$ cat src/rtl/wb_line_master_if.sv
// wb_line_master_if: bundles the line request/response port and the Wishbone
// initiator signals of wb_line_master.
//   req_*  : line request from the refill/writeback engine (valid/ready)
//   rsp_*  : completion back to the engine (valid/ready, data, timeout error)
//   busy_o : initiator not idle
//   wb_*   : classic Wishbone initiator towards the DRAM responder
// Modports: master = the wb_line_master view, slave = the surrounding system.
interface wb_line_master_if #(
  parameter int unsigned WORD_SIZE = 256
);
  logic                 req_valid_i;
  logic                 req_ready_o;
  logic                 req_we_i;
  logic [31:0]          req_addr_i;
  logic [WORD_SIZE-1:0] req_data_i;

  logic                 rsp_valid_o;
  logic                 rsp_ready_i;
  logic [WORD_SIZE-1:0] rsp_data_o;
  logic                 rsp_err_o;

  logic                 busy_o;

  logic                 wb_cyc_o;
  logic                 wb_stb_o;
  logic                 wb_we_o;
  logic [31:0]          wb_addr_o;
  logic [WORD_SIZE-1:0] wb_data_o;
  logic [WORD_SIZE-1:0] wb_data_i;
  logic                 wb_ack_i;

  modport master (
    input  req_valid_i, req_we_i, req_addr_i, req_data_i, rsp_ready_i, wb_data_i, wb_ack_i,
    output req_ready_o, rsp_valid_o, rsp_data_o, rsp_err_o, busy_o,
    output wb_cyc_o, wb_stb_o, wb_we_o, wb_addr_o, wb_data_o
  );

  modport slave (
    output req_valid_i, req_we_i, req_addr_i, req_data_i, rsp_ready_i, wb_data_i, wb_ack_i,
    input  req_ready_o, rsp_valid_o, rsp_data_o, rsp_err_o, busy_o,
    input  wb_cyc_o, wb_stb_o, wb_we_o, wb_addr_o, wb_data_o
  );
endinterface

$ cat src/rtl/wb_line_master.sv
// wb_line_master: moves one WORD_SIZE-bit line per classic Wishbone cycle between
// a local request/response port and the DRAM responder.
// Ports:
//   clk_i   : clock
//   rst_n_i : asynchronous active-low reset
//   bus     : wb_line_master_if.master (request, response, busy and Wishbone signals)
// Every output except req_ready_o and busy_o is a register. The responder holds
// ack high until it sees stb/cyc drop, so acceptance is gated on ack being low;
// ack is otherwise only acted upon in the BUS state.
module wb_line_master #(
  parameter int unsigned WORD_SIZE      = 256,
  parameter int unsigned TIMEOUT_CYCLES = 4096
) (
  input logic              clk_i,
  input logic              rst_n_i,
  wb_line_master_if.master bus
);

  localparam int unsigned CntW      = ($clog2(TIMEOUT_CYCLES + 1) > 0) ?
                                      $clog2(TIMEOUT_CYCLES + 1) : 1;
  localparam bit          TimeoutEn = (TIMEOUT_CYCLES != 0);
  localparam logic [CntW-1:0] CntLast = CntW'(TIMEOUT_CYCLES - 1);
  localparam logic [CntW-1:0] CntMax  = '1;
  localparam logic [31:0]     LineMask = 32'(WORD_SIZE / 8 - 1);

  typedef enum logic [1:0] {StIdle, StBus, StResp} state_e;

  state_e               state_q, state_d;
  logic [CntW-1:0]      cnt_q, cnt_d;
  logic                 cyc_q, cyc_d;
  logic                 we_q, we_d;
  logic [31:0]          addr_q, addr_d;
  logic [WORD_SIZE-1:0] wdata_q, wdata_d;
  logic                 rsp_valid_q, rsp_valid_d;
  logic [WORD_SIZE-1:0] rsp_data_q, rsp_data_d;
  logic                 rsp_err_q, rsp_err_d;

  logic accept;
  logic timeout_hit;

  // A stale, still-held ack from the previous cycle blocks a new accept.
  assign accept      = (state_q == StIdle) && bus.req_valid_i && !bus.wb_ack_i;
  assign timeout_hit = TimeoutEn && (cnt_q == CntLast);

  // State register
  always_ff @(posedge clk_i or negedge rst_n_i) begin
    if (!rst_n_i) begin
      state_q <= StIdle;
    end else begin
      state_q <= state_d;
    end
  end

  // Next-state logic
  always_comb begin
    state_d = state_q;
    unique case (state_q)
      StIdle: if (accept) state_d = StBus;
      StBus:  if (bus.wb_ack_i || timeout_hit) state_d = StResp;
      StResp: if (bus.rsp_ready_i) state_d = StIdle;
      default: state_d = StIdle;
    endcase
  end

  // Output logic: next values of the registered outputs
  always_comb begin
    cnt_d       = cnt_q;
    cyc_d       = cyc_q;
    we_d        = we_q;
    addr_d      = addr_q;
    wdata_d     = wdata_q;
    rsp_valid_d = rsp_valid_q;
    rsp_data_d  = rsp_data_q;
    rsp_err_d   = rsp_err_q;
    unique case (state_q)
      StIdle: begin
        if (accept) begin
          we_d    = bus.req_we_i;
          addr_d  = bus.req_addr_i & ~LineMask;
          wdata_d = bus.req_data_i;
          cyc_d   = 1'b1;
          cnt_d   = '0;
        end
      end
      StBus: begin
        // Saturate so the counter cannot wrap when the timeout is disabled.
        cnt_d = (cnt_q == CntMax) ? cnt_q : cnt_q + CntW'(1);
        // Ack takes priority over a timeout landing in the same cycle.
        if (bus.wb_ack_i) begin
          cyc_d       = 1'b0;
          rsp_data_d  = we_q ? '0 : bus.wb_data_i;
          rsp_err_d   = 1'b0;
          rsp_valid_d = 1'b1;
        end else if (timeout_hit) begin
          cyc_d       = 1'b0;
          rsp_data_d  = '0;
          rsp_err_d   = 1'b1;
          rsp_valid_d = 1'b1;
        end
      end
      StResp: begin
        if (bus.rsp_ready_i) rsp_valid_d = 1'b0;
      end
      default: begin
        cyc_d       = 1'b0;
        rsp_valid_d = 1'b0;
      end
    endcase
  end

  // Registered datapath and outputs
  always_ff @(posedge clk_i or negedge rst_n_i) begin
    if (!rst_n_i) begin
      cnt_q       <= '0;
      cyc_q       <= 1'b0;
      we_q        <= 1'b0;
      addr_q      <= '0;
      wdata_q     <= '0;
      rsp_valid_q <= 1'b0;
      rsp_data_q  <= '0;
      rsp_err_q   <= 1'b0;
    end else begin
      cnt_q       <= cnt_d;
      cyc_q       <= cyc_d;
      we_q        <= we_d;
      addr_q      <= addr_d;
      wdata_q     <= wdata_d;
      rsp_valid_q <= rsp_valid_d;
      rsp_data_q  <= rsp_data_d;
      rsp_err_q   <= rsp_err_d;
    end
  end

  assign bus.req_ready_o = accept || ((state_q == StIdle) && !bus.wb_ack_i);
  assign bus.busy_o      = (state_q != StIdle);
  assign bus.wb_cyc_o    = cyc_q;
  assign bus.wb_stb_o    = cyc_q;
  assign bus.wb_we_o     = we_q;
  assign bus.wb_addr_o   = addr_q;
  assign bus.wb_data_o   = wdata_q;
  assign bus.rsp_valid_o = rsp_valid_q;
  assign bus.rsp_data_o  = rsp_data_q;
  assign bus.rsp_err_o   = rsp_err_q;

`ifndef SYNTHESIS
  // A pending response must not change until it is consumed.
  a_rsp_stable: assert property (@(posedge clk_i) disable iff (!rst_n_i)
    (rsp_valid_q && !bus.rsp_ready_i) |=>
      (rsp_valid_q && $stable(rsp_data_q) && $stable(rsp_err_q)));
  // The bus cycle is only ever open while in BUS.
  a_cyc_in_bus: assert property (@(posedge clk_i) disable iff (!rst_n_i)
    cyc_q |-> (state_q == StBus));
`endif

endmodule
$ cat src/flat_wrapper.sv
// flat-port wrapper written by rule: the top's interface ports become plain ports
module wb_line_master_flat 
#(
  parameter int unsigned WORD_SIZE      = 256,
  parameter int unsigned TIMEOUT_CYCLES = 4096
)
  (clk_i, rst_n_i, bus_req_valid_i, bus_req_we_i, bus_req_addr_i, bus_req_data_i, bus_rsp_ready_i, bus_wb_data_i, bus_wb_ack_i, bus_req_ready_o, bus_rsp_valid_o, bus_rsp_data_o, bus_rsp_err_o, bus_busy_o, bus_wb_cyc_o, bus_wb_stb_o, bus_wb_we_o, bus_wb_addr_o, bus_wb_data_o);
  wb_line_master_if #(.WORD_SIZE(WORD_SIZE)) bus_i ();
  input logic clk_i;
  input logic rst_n_i;
  input wire logic [$bits(bus_i.req_valid_i)-1:0] bus_req_valid_i;
  input wire logic [$bits(bus_i.req_we_i)-1:0] bus_req_we_i;
  input wire logic [$bits(bus_i.req_addr_i)-1:0] bus_req_addr_i;
  input wire logic [$bits(bus_i.req_data_i)-1:0] bus_req_data_i;
  input wire logic [$bits(bus_i.rsp_ready_i)-1:0] bus_rsp_ready_i;
  input wire logic [$bits(bus_i.wb_data_i)-1:0] bus_wb_data_i;
  input wire logic [$bits(bus_i.wb_ack_i)-1:0] bus_wb_ack_i;
  output wire logic [$bits(bus_i.req_ready_o)-1:0] bus_req_ready_o;
  output wire logic [$bits(bus_i.rsp_valid_o)-1:0] bus_rsp_valid_o;
  output wire logic [$bits(bus_i.rsp_data_o)-1:0] bus_rsp_data_o;
  output wire logic [$bits(bus_i.rsp_err_o)-1:0] bus_rsp_err_o;
  output wire logic [$bits(bus_i.busy_o)-1:0] bus_busy_o;
  output wire logic [$bits(bus_i.wb_cyc_o)-1:0] bus_wb_cyc_o;
  output wire logic [$bits(bus_i.wb_stb_o)-1:0] bus_wb_stb_o;
  output wire logic [$bits(bus_i.wb_we_o)-1:0] bus_wb_we_o;
  output wire logic [$bits(bus_i.wb_addr_o)-1:0] bus_wb_addr_o;
  output wire logic [$bits(bus_i.wb_data_o)-1:0] bus_wb_data_o;
  assign bus_i.req_valid_i = bus_req_valid_i;
  assign bus_i.req_we_i = bus_req_we_i;
  assign bus_i.req_addr_i = bus_req_addr_i;
  assign bus_i.req_data_i = bus_req_data_i;
  assign bus_i.rsp_ready_i = bus_rsp_ready_i;
  assign bus_i.wb_data_i = bus_wb_data_i;
  assign bus_i.wb_ack_i = bus_wb_ack_i;
  assign bus_req_ready_o = bus_i.req_ready_o;
  assign bus_rsp_valid_o = bus_i.rsp_valid_o;
  assign bus_rsp_data_o = bus_i.rsp_data_o;
  assign bus_rsp_err_o = bus_i.rsp_err_o;
  assign bus_busy_o = bus_i.busy_o;
  assign bus_wb_cyc_o = bus_i.wb_cyc_o;
  assign bus_wb_stb_o = bus_i.wb_stb_o;
  assign bus_wb_we_o = bus_i.wb_we_o;
  assign bus_wb_addr_o = bus_i.wb_addr_o;
  assign bus_wb_data_o = bus_i.wb_data_o;
  wb_line_master #(.WORD_SIZE(WORD_SIZE), .TIMEOUT_CYCLES(TIMEOUT_CYCLES)) u_core (.clk_i(clk_i), .rst_n_i(rst_n_i), .bus(bus_i));
endmodule
$ cat config.mk
export PLATFORM = asap7
export DESIGN_NAME = wb_line_master_flat
export DESIGN_NICKNAME = d
export VERILOG_FILES = /design/src/rtl/wb_line_master_if.sv /design/src/rtl/wb_line_master.sv /design/src/flat_wrapper.sv
export SDC_FILE = /design/constraint.sdc
export NUM_CORES = 1
export LEC_CHECK = 0
export ABC_AREA = 1
export BUFFER_PORTS_ARGS = -buffer_cell BUFx2_ASAP7_75t_R
export CORE_AREA = 1.2 1.2 36.7 36.9
export CORNER = TC
export CTS_BUF_LIST = BUFx4_ASAP7_75t_R BUFx8_ASAP7_75t_R
export DETAILED_ROUTE_END_ITERATION = 16
export DIE_AREA = 0 0 37.9 38.1
export PLACE_DENSITY = 0.57
export SYNTH_ARGS = -nofsm -noshare
export SYNTH_HDL_FRONTEND = slang
export SYNTH_SLANG_ARGS = --single-unit
export TNS_END_PERCENT = 50
$ cat constraint.sdc
# times in ps, capacitances in fF
create_clock -name clk_i -period 350 [get_ports clk_i]
set_input_delay 0 -clock clk_i [delete_from_list [all_inputs] [get_ports clk_i]]
set_output_delay 0 -clock clk_i [all_outputs]
set_load 2 [all_outputs]
==> flow_metrics.env, run 1 <==
export IMPL_syn_area_per_cell_um2=0.139
export IMPL_clk_latency_ps=94
export IMPL_drive_gt1_share_pct=52.4
export IMPL_yosys_area_top_type_share_pct=55.4
export IMPL_cts_tree="done"
export IMPL_crit_slowest_cell="DFFASRHQNx1"
export IMPL_synth_cell_types=26
export IMPL_r2r_end="u_core.bus.wb_data_o[240]"
export IMPL_worst_setup_path_end_kind="flip-flop"
export IMPL_drcViolationCount=0
export IMPL_synthCells=2751
export IMPL_vdd_ir_drop_max_uv=4470
export IMPL_yosys_area_top_type="DFFASRHQNx1"
export IMPL_die_height_um=38.1
export IMPL_hp_start="bus_req_data_i[14]"
export IMPL_postLayoutCoreUtil_pct=52.4
export IMPL_min_period_over_period_pct=103
export IMPL_hold_depth=3
export IMPL_setup_tns_ps=-43.8
export IMPL_grt_pass1_wl_mm=20.1
export IMPL_path_clk_slew_ps=16
export IMPL_root_buffer="BUFx8"
export IMPL_synth_async_sr_flop_share_pct=100
export IMPL_ys_flop_type="DFFASRHQNx1"
export IMPL_slew_violations=0
export IMPL_ys_seq_elements=558
export IMPL_hold_class="in2reg"
export IMPL_dr_pass1_iters=4
export IMPL_grt_pass1_vias=33400
export IMPL_holdPathEnd="u_core.bus.wb_data_o[14]"
export IMPL_violations="negative hold slack, negative setup slack"
export IMPL_ant_nets=0
export IMPL_synth_most_common_cell="INVx1"
export IMPL_crit_fanout=109
export IMPL_hold_ws_ps=-57.6
export IMPL_report_final_hold_viol_count=83
export IMPL_cpMostUsedCell="BUFx2"
export IMPL_die_w_um=37.9
export IMPL_critPathMaxStageDelay_ps=74
export IMPL_yosys_top_cells_area="DFFASRHQNx1 (55%), INVx1 (9.3%), OAI21x1 (8.3%), OR4x1 (6.8%), AND3x1 (6.6%)"
export IMPL_rrSetupSlack_ps=-9
export IMPL_syn_area_um2=382
export IMPL_gp_congestion=0.582
export IMPL_p_leak_nw=513
export IMPL_m2_length_mm=4.62
export IMPL_powerDensity_nw_per_um2=14300
export IMPL_grt_setup_unrepaired="true"
export IMPL_area_growth_synth_to_final_pct=72.2
export IMPL_fin_nets=6968
export IMPL_status="complete, but fails checks"
export IMPL_placementRows=131
export IMPL_cts_made_buffers=72
export IMPL_wire_per_inst_um=2.23
export IMPL_timing_fmax_ghz=2.79
export IMPL_finalClockSkew_ps=7.40
export IMPL_max_slew_margin_pct=19.7
export IMPL_wl_m3_mm=7.02
export IMPL_gr_total_overflow=0
export IMPL_core_area_um2=1250
export IMPL_routed_wl_mm=15.1
export IMPL_placed_area_um2=485
export IMPL_synth_common_cells="INVx1 (814), DFFASRHQNx1 (558), AND3x1 (287), AO21x1 (286), OAI21x1 (273)"
export IMPL_cp_arrival_ps=434
export IMPL_start_kind="flip-flop"
export IMPL_vias_per_cell=6.16
export IMPL_path_cells="AND3x2 -> BUFx24 -> AND3x1 -> BUFx2 -> AO21x1 -> BUFx2"
export IMPL_ys_warn_count=1
export IMPL_cp_required_ps=425
export IMPL_clockBufferDepth=3
export IMPL_cap_violations=0
export IMPL_finalInstanceArea_um2=657
export IMPL_worst_pin_slew_ps=257
export IMPL_io_buffers=1090
export IMPL_rr_worst_depth=6
export IMPL_layout_setup_ws_ps=-8.84
export IMPL_antennaDiodeCount=0
export IMPL_place_hpwl_mm=9.89
export IMPL_dieArea_um2=1440
export IMPL_m4WireLength_mm=2.69
export IMPL_yosysSeqAreaShare_pct=55.4
export IMPL_initial_core_util_pct=30.5
export IMPL_cts_max_level=3
export IMPL_vias=41900
export IMPL_critPathKind="reg2reg"
export IMPL_io_pins=1101
export IMPL_grt_max_degree=119
export IMPL_grtUsageTotal_pct=11.3
export IMPL_finalPower_mw=9.40
export IMPL_cts_sinks=558
export IMPL_final_setup_viol_count=28
export IMPL_period_needed_ps=359
export IMPL_drtIter0Drc=878
export IMPL_rr_startpoint="u_core.state_q[0]"
[critical path, delay by kind of cell, from the launching register on]
family / cells / cell delay (ps)
flops: 1 / 74
buf+inv: 3 / 75
simple gates: 2 / 101
compound gates: 1 / 16
[cell type report]
type	count	area [um2]
Clock buffer	116	18.6
Clock inverter	10	0.700
Fill cell	6010	596
Inverter	815	35.8
Multi-Input combinational cell	1160	114
Sequential cell	558	212
Tap cell	328	9.56
Tie cell	563	24.6
Timing Repair Buffer	3248	242
[layer usage]
metal,up-vias,GRT usage (%),share of wire [%]
M7,-,0.0694,0.040
M6,2,0,0
M1,15400,-,-
M5,4,4.01,5.3
M4,662,7.47,18
M2,22000,23.5,30
M3,3821,20.9,46
[placed cells by master, fill, tap and decap left out, drive strengths merged]
cell and instances:
NAND3 1, INV 825, XNOR2 2, OAI21 273, AO21 286, AND2 6
NAND2 20, OAI22 1, AOI21 7, OR3 5, NOR2 12, AND3 287
OR2 1, DFFASRHQN 558, NOR3 1, BUF 3364, OR4 256, TIELO 5
TIEHI 558, XOR2 2
[what timing repair did]
| item | 4_1_cts | 5_1_grt |
|---|---|---|
| gates cloned | 0 | 1 |
| setup buffers | 0 | 5 |
| endpoints found under the setup margin | 1 | 42 |
| hold endpoints to repair | 1104 | 431 |
| hold buffers | 944 | 1136 |
| pin swaps | 0 | 13 |
[sequential cells by signal, indices dropped and copies added (netlist names)]
register / count
u_core.bus.rsp_data_o: 256
u_core.bus.rsp_err_o: 1
u_core.bus.rsp_valid_o: 1
u_core.bus.wb_addr_o: 27
u_core.bus.wb_cyc_o: 1
u_core.bus.wb_data_o: 256
u_core.bus.wb_we_o: 1
u_core.cnt_q: 13
u_core.state_q: 2
[through the flow]
step	std cells	setup WS, ps
2_1_floorplan	3312	53.1
3_3_place_gp	4585	33.2
3_5_place_dp	4585	26.2
4_1_cts	5655	1.49
5_1_grt	6798	-25.4
6_report	6798	-8.84
[power breakdown]
part           total (mW)  internal (mW)  switching [mW]
logic                4.34           2.13            2.21
clock network        1.74           1.02           0.721
registers            3.32           2.84           0.482
[cells by family after synthesis]
kind of cell | share of synthesized area, %
buf+inv | 14.7
simple gates | 14.6
compound gates | 15.1
flops | 55.4
xor+xnor | 0.168
other cells | 0.0229
[worst max-delay path by stage]
stage                                 start                   endpoint  slack, ps  depth (start not counted)
after floorplan             u_core.cnt_q[0]   u_core.bus.rsp_data_o[0]         53                          9
after global routing      u_core.state_q[0]  u_core.bus.wb_data_o[240]        -25                          6
final                     u_core.state_q[0]  u_core.bus.wb_data_o[240]         -9                          6
after global placement      u_core.cnt_q[4]  u_core.bus.rsp_data_o[94]         33                          8
after detailed placement    u_core.cnt_q[1]   u_core.bus.rsp_data_o[9]         26                          8
after CTS                 u_core.state_q[0]            bus_req_ready_o          1                          4
No activity file was read; power rests on OpenSTA's default activity.
==> run 2: changes to the inputs <==
--- a/config.mk
+++ b/config.mk
@@ -5,14 +5,13 @@
 export SDC_FILE = /design/constraint.sdc
 export NUM_CORES = 1
 export LEC_CHECK = 0
-export ABC_AREA = 1
 export BUFFER_PORTS_ARGS = -buffer_cell BUFx2_ASAP7_75t_R
-export CORE_AREA = 1.2 1.2 36.7 36.9
+export CORE_AREA = 1.2 1.2 36.1 36.3
 export CORNER = TC
 export CTS_BUF_LIST = BUFx4_ASAP7_75t_R BUFx8_ASAP7_75t_R
 export DETAILED_ROUTE_END_ITERATION = 16
-export DIE_AREA = 0 0 37.9 38.1
-export PLACE_DENSITY = 0.57
+export DIE_AREA = 0 0 37.3 37.5
+export PLACE_DENSITY = 0.55
 export SYNTH_ARGS = -nofsm -noshare
 export SYNTH_HDL_FRONTEND = slang
 export SYNTH_SLANG_ARGS = --single-unit
==> run 2 against run 1 <==
The flow still finishes with violations (negative hold slack, negative setup slack). Sequential power shrank 8.1%. Clock skew shrank 1.1 ps. Setup slack gained 2.5 ps. Global-route usage shrank 1.1 points. Core utilization shrank 2.5 points. Critical path depth grew 2. Flip-flop and latch count is the same. Clock-buffer cell count grew 2.
==> flow_metrics.env, run 2 <==
export IMPL_layout_setup_ws_ps=-6.33
export IMPL_crit_fanout=69
export IMPL_initial_core_util_pct=28.1
export IMPL_status="complete, but fails checks"
export IMPL_cts_sinks=558
export IMPL_wire_per_inst_um=2.18
export IMPL_dr_pass1_iters=6
export IMPL_routed_wl_mm=13.1
export IMPL_p_leak_nw=463
export IMPL_drive_gt1_share_pct=64.0
export IMPL_cp_required_ps=438
export IMPL_hold_ws_ps=-41.4
export IMPL_root_buffer="BUFx8"
export IMPL_hold_class="in2reg"
export IMPL_io_pins=1101
export IMPL_synth_cell_types=30
export IMPL_crit_slowest_cell="DFFASRHQNx1"
export IMPL_layout_commonest_cell="BUFx2"
export IMPL_area_growth_synth_to_final_pct=77.4
export IMPL_postLayoutCoreUtil_pct=49.9
export IMPL_period_needed_ps=356
export IMPL_finalInstanceArea_um2=605
export IMPL_synthCells=2140
export IMPL_clk_latency_ps=95
export IMPL_timing_fmax_ghz=2.81
export IMPL_ys_warn_count=1
export IMPL_worst_setup_path_end_kind="flip-flop"
export IMPL_ys_flop_type="DFFASRHQNx1"
export IMPL_slew_violations=0
export IMPL_critPathMaxStageDelay_ps=80
export IMPL_io_buffers=1090
export IMPL_grt_pass1_vias=28400
export IMPL_yosys_top_cells_area="DFFASRHQNx1 (62%), AO22x2 (9.4%), AO21x1 (7.4%), AND2x2 (7.3%), INVx1 (7.1%)"
export IMPL_drcViolationCount=0
export IMPL_grtUsageTotal_pct=10.1
export IMPL_synth_common_cells="DFFASRHQNx1 (558), INVx1 (556), AO21x1 (290), AND2x2 (286), AO22x2 (220)"
export IMPL_fin_nets=6199
export IMPL_final_setup_viol_count=8
export IMPL_cts_max_level=3
export IMPL_rr_startpoint="u_core.state_q[0]"
export IMPL_critPathKind="reg2reg"
export IMPL_holdPathEnd="u_core.bus.rsp_data_o[26]"
export IMPL_gp_congestion=0.602
export IMPL_powerDensity_nw_per_um2=14500
export IMPL_cp_arrival_ps=445
export IMPL_rrSetupSlack_ps=-6
export IMPL_vias=35500
export IMPL_yosys_area_top_type="DFFASRHQNx1"
export IMPL_yosys_area_top_type_share_pct=62.0
export IMPL_antennaDiodeCount=0
export IMPL_placementRows=129
export IMPL_yosysSeqAreaShare_pct=62.0
export IMPL_syn_area_um2=341
export IMPL_cts_tree="done"
export IMPL_die_w_um=37.3
export IMPL_cts_made_buffers=73
export IMPL_drtIter0Drc=601
export IMPL_cap_violations=0
export IMPL_grt_pass1_wl_mm=17.4
export IMPL_die_height_um=37.5
export IMPL_syn_area_per_cell_um2=0.160
export IMPL_final_cell_mix="BUFx2 (2932), DFFASRHQNx1 (558), TIEHIx1 (558), INVx1 (555), AO21x1 (290)"
export IMPL_core_area_um2=1210
export IMPL_rr_worst_depth=8
export IMPL_place_ws_ps=22.4
export IMPL_grt_setup_unrepaired="true"
export IMPL_path_clk_slew_ps=15
export IMPL_hp_start="bus_wb_data_i[26]"
export IMPL_start_kind="flip-flop"
export IMPL_report_final_hold_viol_count=216
export IMPL_clockBufferDepth=3
export IMPL_fillerInstances=5794
export IMPL_vdd_ir_drop_max_uv=4680
export IMPL_synth_most_common_cell="DFFASRHQNx1"
export IMPL_path_cells="NAND2x2 -> NOR2x1 -> BUFx6f -> BUFx6f -> AND2x2 -> BUFx2 -> AO21x1 -> BUFx2"
export IMPL_max_slew_margin_pct=45.8
export IMPL_dieArea_um2=1400
export IMPL_hold_depth=4
export IMPL_violations="negative hold slack, negative setup slack"
export IMPL_min_period_over_period_pct=102
export IMPL_r2r_end="u_core.bus.wb_data_o[117]"
export IMPL_worst_pin_slew_ps=173
export IMPL_vias_per_cell=5.90
export IMPL_gr_total_overflow=0
export IMPL_finalPower_mw=8.75
export IMPL_grt_max_degree=73
export IMPL_finalClockSkew_ps=6.27
export IMPL_ys_seq_elements=558
export IMPL_synth_async_sr_flop_share_pct=100
export IMPL_place_hpwl_mm=8.98
export IMPL_placed_area_um2=451
export IMPL_ant_nets=0
## run 2: final cells by class
| cell class | count | area, um2 | area share, % |
|---|---|---|---|
| clock buffers | 118 | 18.7 | 3.08 |
| clock inverters | 11 | 0.860 | 0.142 |
| inverters | 556 | 24.3 | 4.02 |
| multi-input cells | 896 | 94.0 | 15.5 |
| flip-flops and latches | 558 | 212 | 34.9 |
| well taps | 323 | 9.42 | 1.56 |
| tie cells | 563 | 24.6 | 4.07 |
| repair buffers | 3001 | 222 | 36.7 |
## run 2: worst max-delay path by stage
stage / slack, ps / end / cells after the start / start
2_1_floorplan: 35 / u_core.bus.rsp_data_o[0] / 8 / u_core.cnt_q[0]
3_3_place_gp: 23 / u_core.bus.rsp_data_o[114] / 6 / u_core.cnt_q[3]
3_5_place_dp: 22 / u_core.bus.rsp_data_o[15] / 6 / u_core.cnt_q[3]
4_1_cts: 4 / u_core.bus.wb_data_o[65] / 8 / u_core.state_q[0]
5_1_grt: -13 / u_core.bus.wb_data_o[73] / 8 / u_core.state_q[0]
6_report: -6 / u_core.bus.wb_data_o[117] / 8 / u_core.state_q[0]
## run 2: kinds of logic after synthesis
family | count (synthesis) | synth area share [%]
simple gates | 326 | 8.44
flops | 558 | 62.0
compound gates | 570 | 19.1
other cells | 2 | 0.0256
buf+inv | 684 | 10.5
## run 2: worst max-delay path, delay by kind of cell, from the launching register on
family                 cells  cell delay, ps
and+or+nand+nor            3             101
AOI/OAI and AO/OA          1              21
buffers and inverters      4             101
DFF                        1              80
## run 2: layer usage
metal	up-vias	global-route usage [%]	routed length, um
M1	13100	-	-
M2	18700	21.8	4310
M3	3027	17.6	5760
M4	677	7.33	2280
M5	8	4.04	754
M6	0	0	4
M7	-	0	0
## run 2: timing repair
item,4_1_cts,5_1_grt
setup buffers,0,3
endpoints found under the hold margin,650,482
setup endpoints to repair,0,95
hold buffers,838,1006
## run 2: report_power, final
part | leakage [nW] | switching, mW | internal [mW]
Clock | 25.9 | 0.723 | 1.02
Sequential | 92.2 | 0.231 | 2.82
Combinational | 345 | 1.98 | 1.98
Total | 463 | 2.93 | 5.82
## run 2: metrics by stage
stage | instances | TNS [ps] | hold slack (ps)
floorplan | 2701 | 0 | -21.2
global placement | 4050 | 0 | 16.1
detailed placement | 4050 | 0 | 14.8
CTS | 5017 | 0 | -68.2
global route | 6026 | -305 | -50.3
finish | 6026 | -30.7 | -41.4
==> run 3: changes to the inputs <==
--- a/config.mk
+++ b/config.mk
@@ -12,6 +12,7 @@
 export DETAILED_ROUTE_END_ITERATION = 16
 export DIE_AREA = 0 0 37.3 37.5
 export PLACE_DENSITY = 0.55
+export RECOVER_POWER = 50
 export SYNTH_ARGS = -nofsm -noshare
 export SYNTH_HDL_FRONTEND = slang
 export SYNTH_SLANG_ARGS = --single-unit
==> constraint.sdc (replaced) <==
# times in ps, capacitances in fF
create_clock -name clk_i -period 405 [get_ports clk_i]
set_input_delay 0 -clock clk_i [delete_from_list [all_inputs] [get_ports clk_i]]
set_output_delay 0 -clock clk_i [all_outputs]
set_load 2 [all_outputs]
==> run 3 against run 2 <==
The flow finishes with violations (negative hold slack, max-slew violations). Setup slack improved by 20 ps. Clock skew decreased by 0.12 ps. Wire length decreased by 0.95%. Critical path type unchanged.
==> flow_metrics.env, run 3 (same netlist as run 2, synthesis figures left out) <==
export IMPL_finalClockSkew_ps=6.15
export IMPL_io_buffers=1090
export IMPL_min_period_over_period_pct=96.6
export IMPL_worst_setup_path_end_kind="flip-flop"
export IMPL_dr_pass1_iters=4
export IMPL_gr_total_overflow=0
export IMPL_gp_congestion=0.604
export IMPL_clockBufferDepth=3
export IMPL_rr_startpoint="u_core.cnt_q[10]"
export IMPL_worst_pin_slew_ps=383
export IMPL_rrSetupSlack_ps=14
export IMPL_max_slew_margin_pct=-19.8
export IMPL_cts_sinks=558
export IMPL_cts_max_level=3
export IMPL_hold_depth=4
export IMPL_die_height_um=37.5
export IMPL_final_setup_viol_count=0
export IMPL_vias_per_cell=5.90
export IMPL_die_w_um=37.3
export IMPL_vias=35500
export IMPL_power_frac_comb_pct=46.6
export IMPL_fillerInstances=5998
export IMPL_wire_per_inst_um=2.16
export IMPL_ant_nets=0
export IMPL_vdd_ir_drop_max_uv=3600
export IMPL_crit_slowest_cell="DFFASRHQNx1"
export IMPL_powerDensity_nw_per_um2=12800
export IMPL_cp_required_ps=491
export IMPL_critPathKind="reg2reg"
export IMPL_final_cell_mix="BUFx2 (2942), DFFASRHQNx1 (558), TIEHIx1 (558), INVx1 (556), AO21x1 (290)"
export IMPL_start_kind="flip-flop"
export IMPL_holdPathEnd="u_core.bus.rsp_data_o[173]"
export IMPL_period_needed_ps=391
export IMPL_grt_setup_unrepaired="false"
export IMPL_dieArea_um2=1400
export IMPL_report_final_hold_viol_count=258
export IMPL_fin_nets=6184
export IMPL_path_cells="OR4x1 -> OR3x1 -> OA21x2 -> OR2x6 -> BUFx6f -> AO22x2 -> BUFx2"
export IMPL_cap_violations=0
export IMPL_rr_worst_depth=7
export IMPL_drtIter0Drc=474
export IMPL_critPathMaxStageDelay_ps=76
export IMPL_violations="negative hold slack, max-slew violations"
export IMPL_p_leak_nw=460
export IMPL_grt_pass1_vias=28400
export IMPL_drive_gt1_share_pct=63.9
export IMPL_hold_ws_ps=-40.8
export IMPL_path_clk_slew_ps=14
export IMPL_cp_arrival_ps=477
export IMPL_cts_made_buffers=73
export IMPL_drcViolationCount=0
export IMPL_stdcell_count=6012
export IMPL_core_area_um2=1210
export IMPL_status="complete, but fails checks"
export IMPL_seqPwrFrac_pct=34.1
export IMPL_cpLargestDelayFamily="simple AND/OR/NAND/NOR gates"
export IMPL_setup_tns_ps=0
export IMPL_cts_tree="done"
export IMPL_antennaDiodeCount=0
export IMPL_cp_startpoint="u_core.cnt_q[10]"
export IMPL_placementRows=129
export IMPL_clk_latency_ps=95
export IMPL_place_hpwl_mm=8.91
export IMPL_area_growth_synth_to_final_pct=76.5
export IMPL_grt_pass1_wl_mm=17.4
export IMPL_routed_wl_mm=13.0
export IMPL_p_sw_mw=2.58
export IMPL_root_buffer="BUFx8"
export IMPL_io_pins=1101
export IMPL_timing_fmax_ghz=2.56
export IMPL_hp_start="bus_wb_data_i[173]"
export IMPL_clkPwrFrac_pct=19.3
export IMPL_grt_max_degree=81
export IMPL_r2r_end="u_core.bus.rsp_data_o[130]"
export IMPL_hold_class="in2reg"
export IMPL_critPathBufInv=2
export IMPL_layout_commonest_cell="BUFx2"
export IMPL_initial_core_util_pct=28.1
export IMPL_grtUsageTotal_pct=10.2
export IMPL_placed_cells=4036
export IMPL_slew_violations=68
export IMPL_p_sw_share_pct=33.3
export IMPL_crit_fanout=40
export IMPL_power_internal_mw=5.16
[run 3: worst max-delay path by stage]
stage / end / slack (ps) / depth (start not counted)
after CTS: u_core.bus.rsp_data_o[141] / 30 / 7
final: u_core.bus.rsp_data_o[130] / 14 / 7
after global routing: u_core.bus.rsp_data_o[130] / 1 / 7
after global placement: u_core.bus.rsp_data_o[27] / 43 / 6
after detailed placement: u_core.bus.rsp_data_o[231] / 40 / 6
after floorplan: u_core.bus.rsp_data_o[0] / 90 / 8
[run 3: final cells by class]
cell class                      count  area [um2]  area share (%)
Timing Repair Buffer             2986         219            36.4
Sequential cell                   558         212            35.1
Multi-Input combinational cell    896        93.9            15.6
Tie cell                          563        24.6            4.09
Inverter                          556        24.3            4.04
Clock buffer                      120        18.4            3.06
Tap cell                          323        9.42            1.56
Clock inverter                     10       0.802           0.133
[run 3: power groups by stage]
stage	Combinational, mW	Clock [mW]	Sequential (mW)
floorplan	1.67	0	2.64
CTS	3.20	1.50	2.64
global placement	2.81	0	2.66
finish	3.61	1.49	2.64
detailed placement	2.81	0	2.67
global route	3.77	1.57	2.67
[run 3: through the flow]
step	utilization [%]	worst slack [ps]	total power, mW	hold WS [ps]	area, um2
after floorplan	-	90.0	4.31	-21.2	366
after global placement	37.0	43.1	5.47	16.9	449
after detailed placement	37.0	39.8	5.47	17.8	449
after CTS	43.6	29.7	7.34	-71.0	529
after global routing	49.7	1.37	8.00	-52.7	602
final	49.7	13.6	7.74	-40.8	602
[run 3: layer usage]
| layer | up-vias | wire [um] | global-route usage, % |
|---|---|---|---|
| M4 | 673 | 2240 | 7.73 |
| M7 | - | 0 | 0 |
| M3 | 2938 | 5700 | 17.4 |
| M2 | 18800 | 4290 | 21.6 |
| M6 | 0 | 5 | 0 |
| M5 | 10 | 757 | 4.01 |
| M1 | 13100 | - | - |
[run 3: repair_timing]
| action | 4_1_cts | 5_1_grt |
|---|---|---|
| endpoints found under the hold margin | 859 | 545 |
| hold buffers | 837 | 1003 |
| setup buffers | 0 | 6 |
| endpoints found under the setup margin | 0 | 14 |
[run 3: worst register-to-register path, delay by kind of cell (launching register included)]
family                 cells  stage delay, ps
AO/OA/AOI/OAI              2              99
buffers and inverters      2              78
flip-flops                 1              76
AND/OR/NAND/NOR            3             130
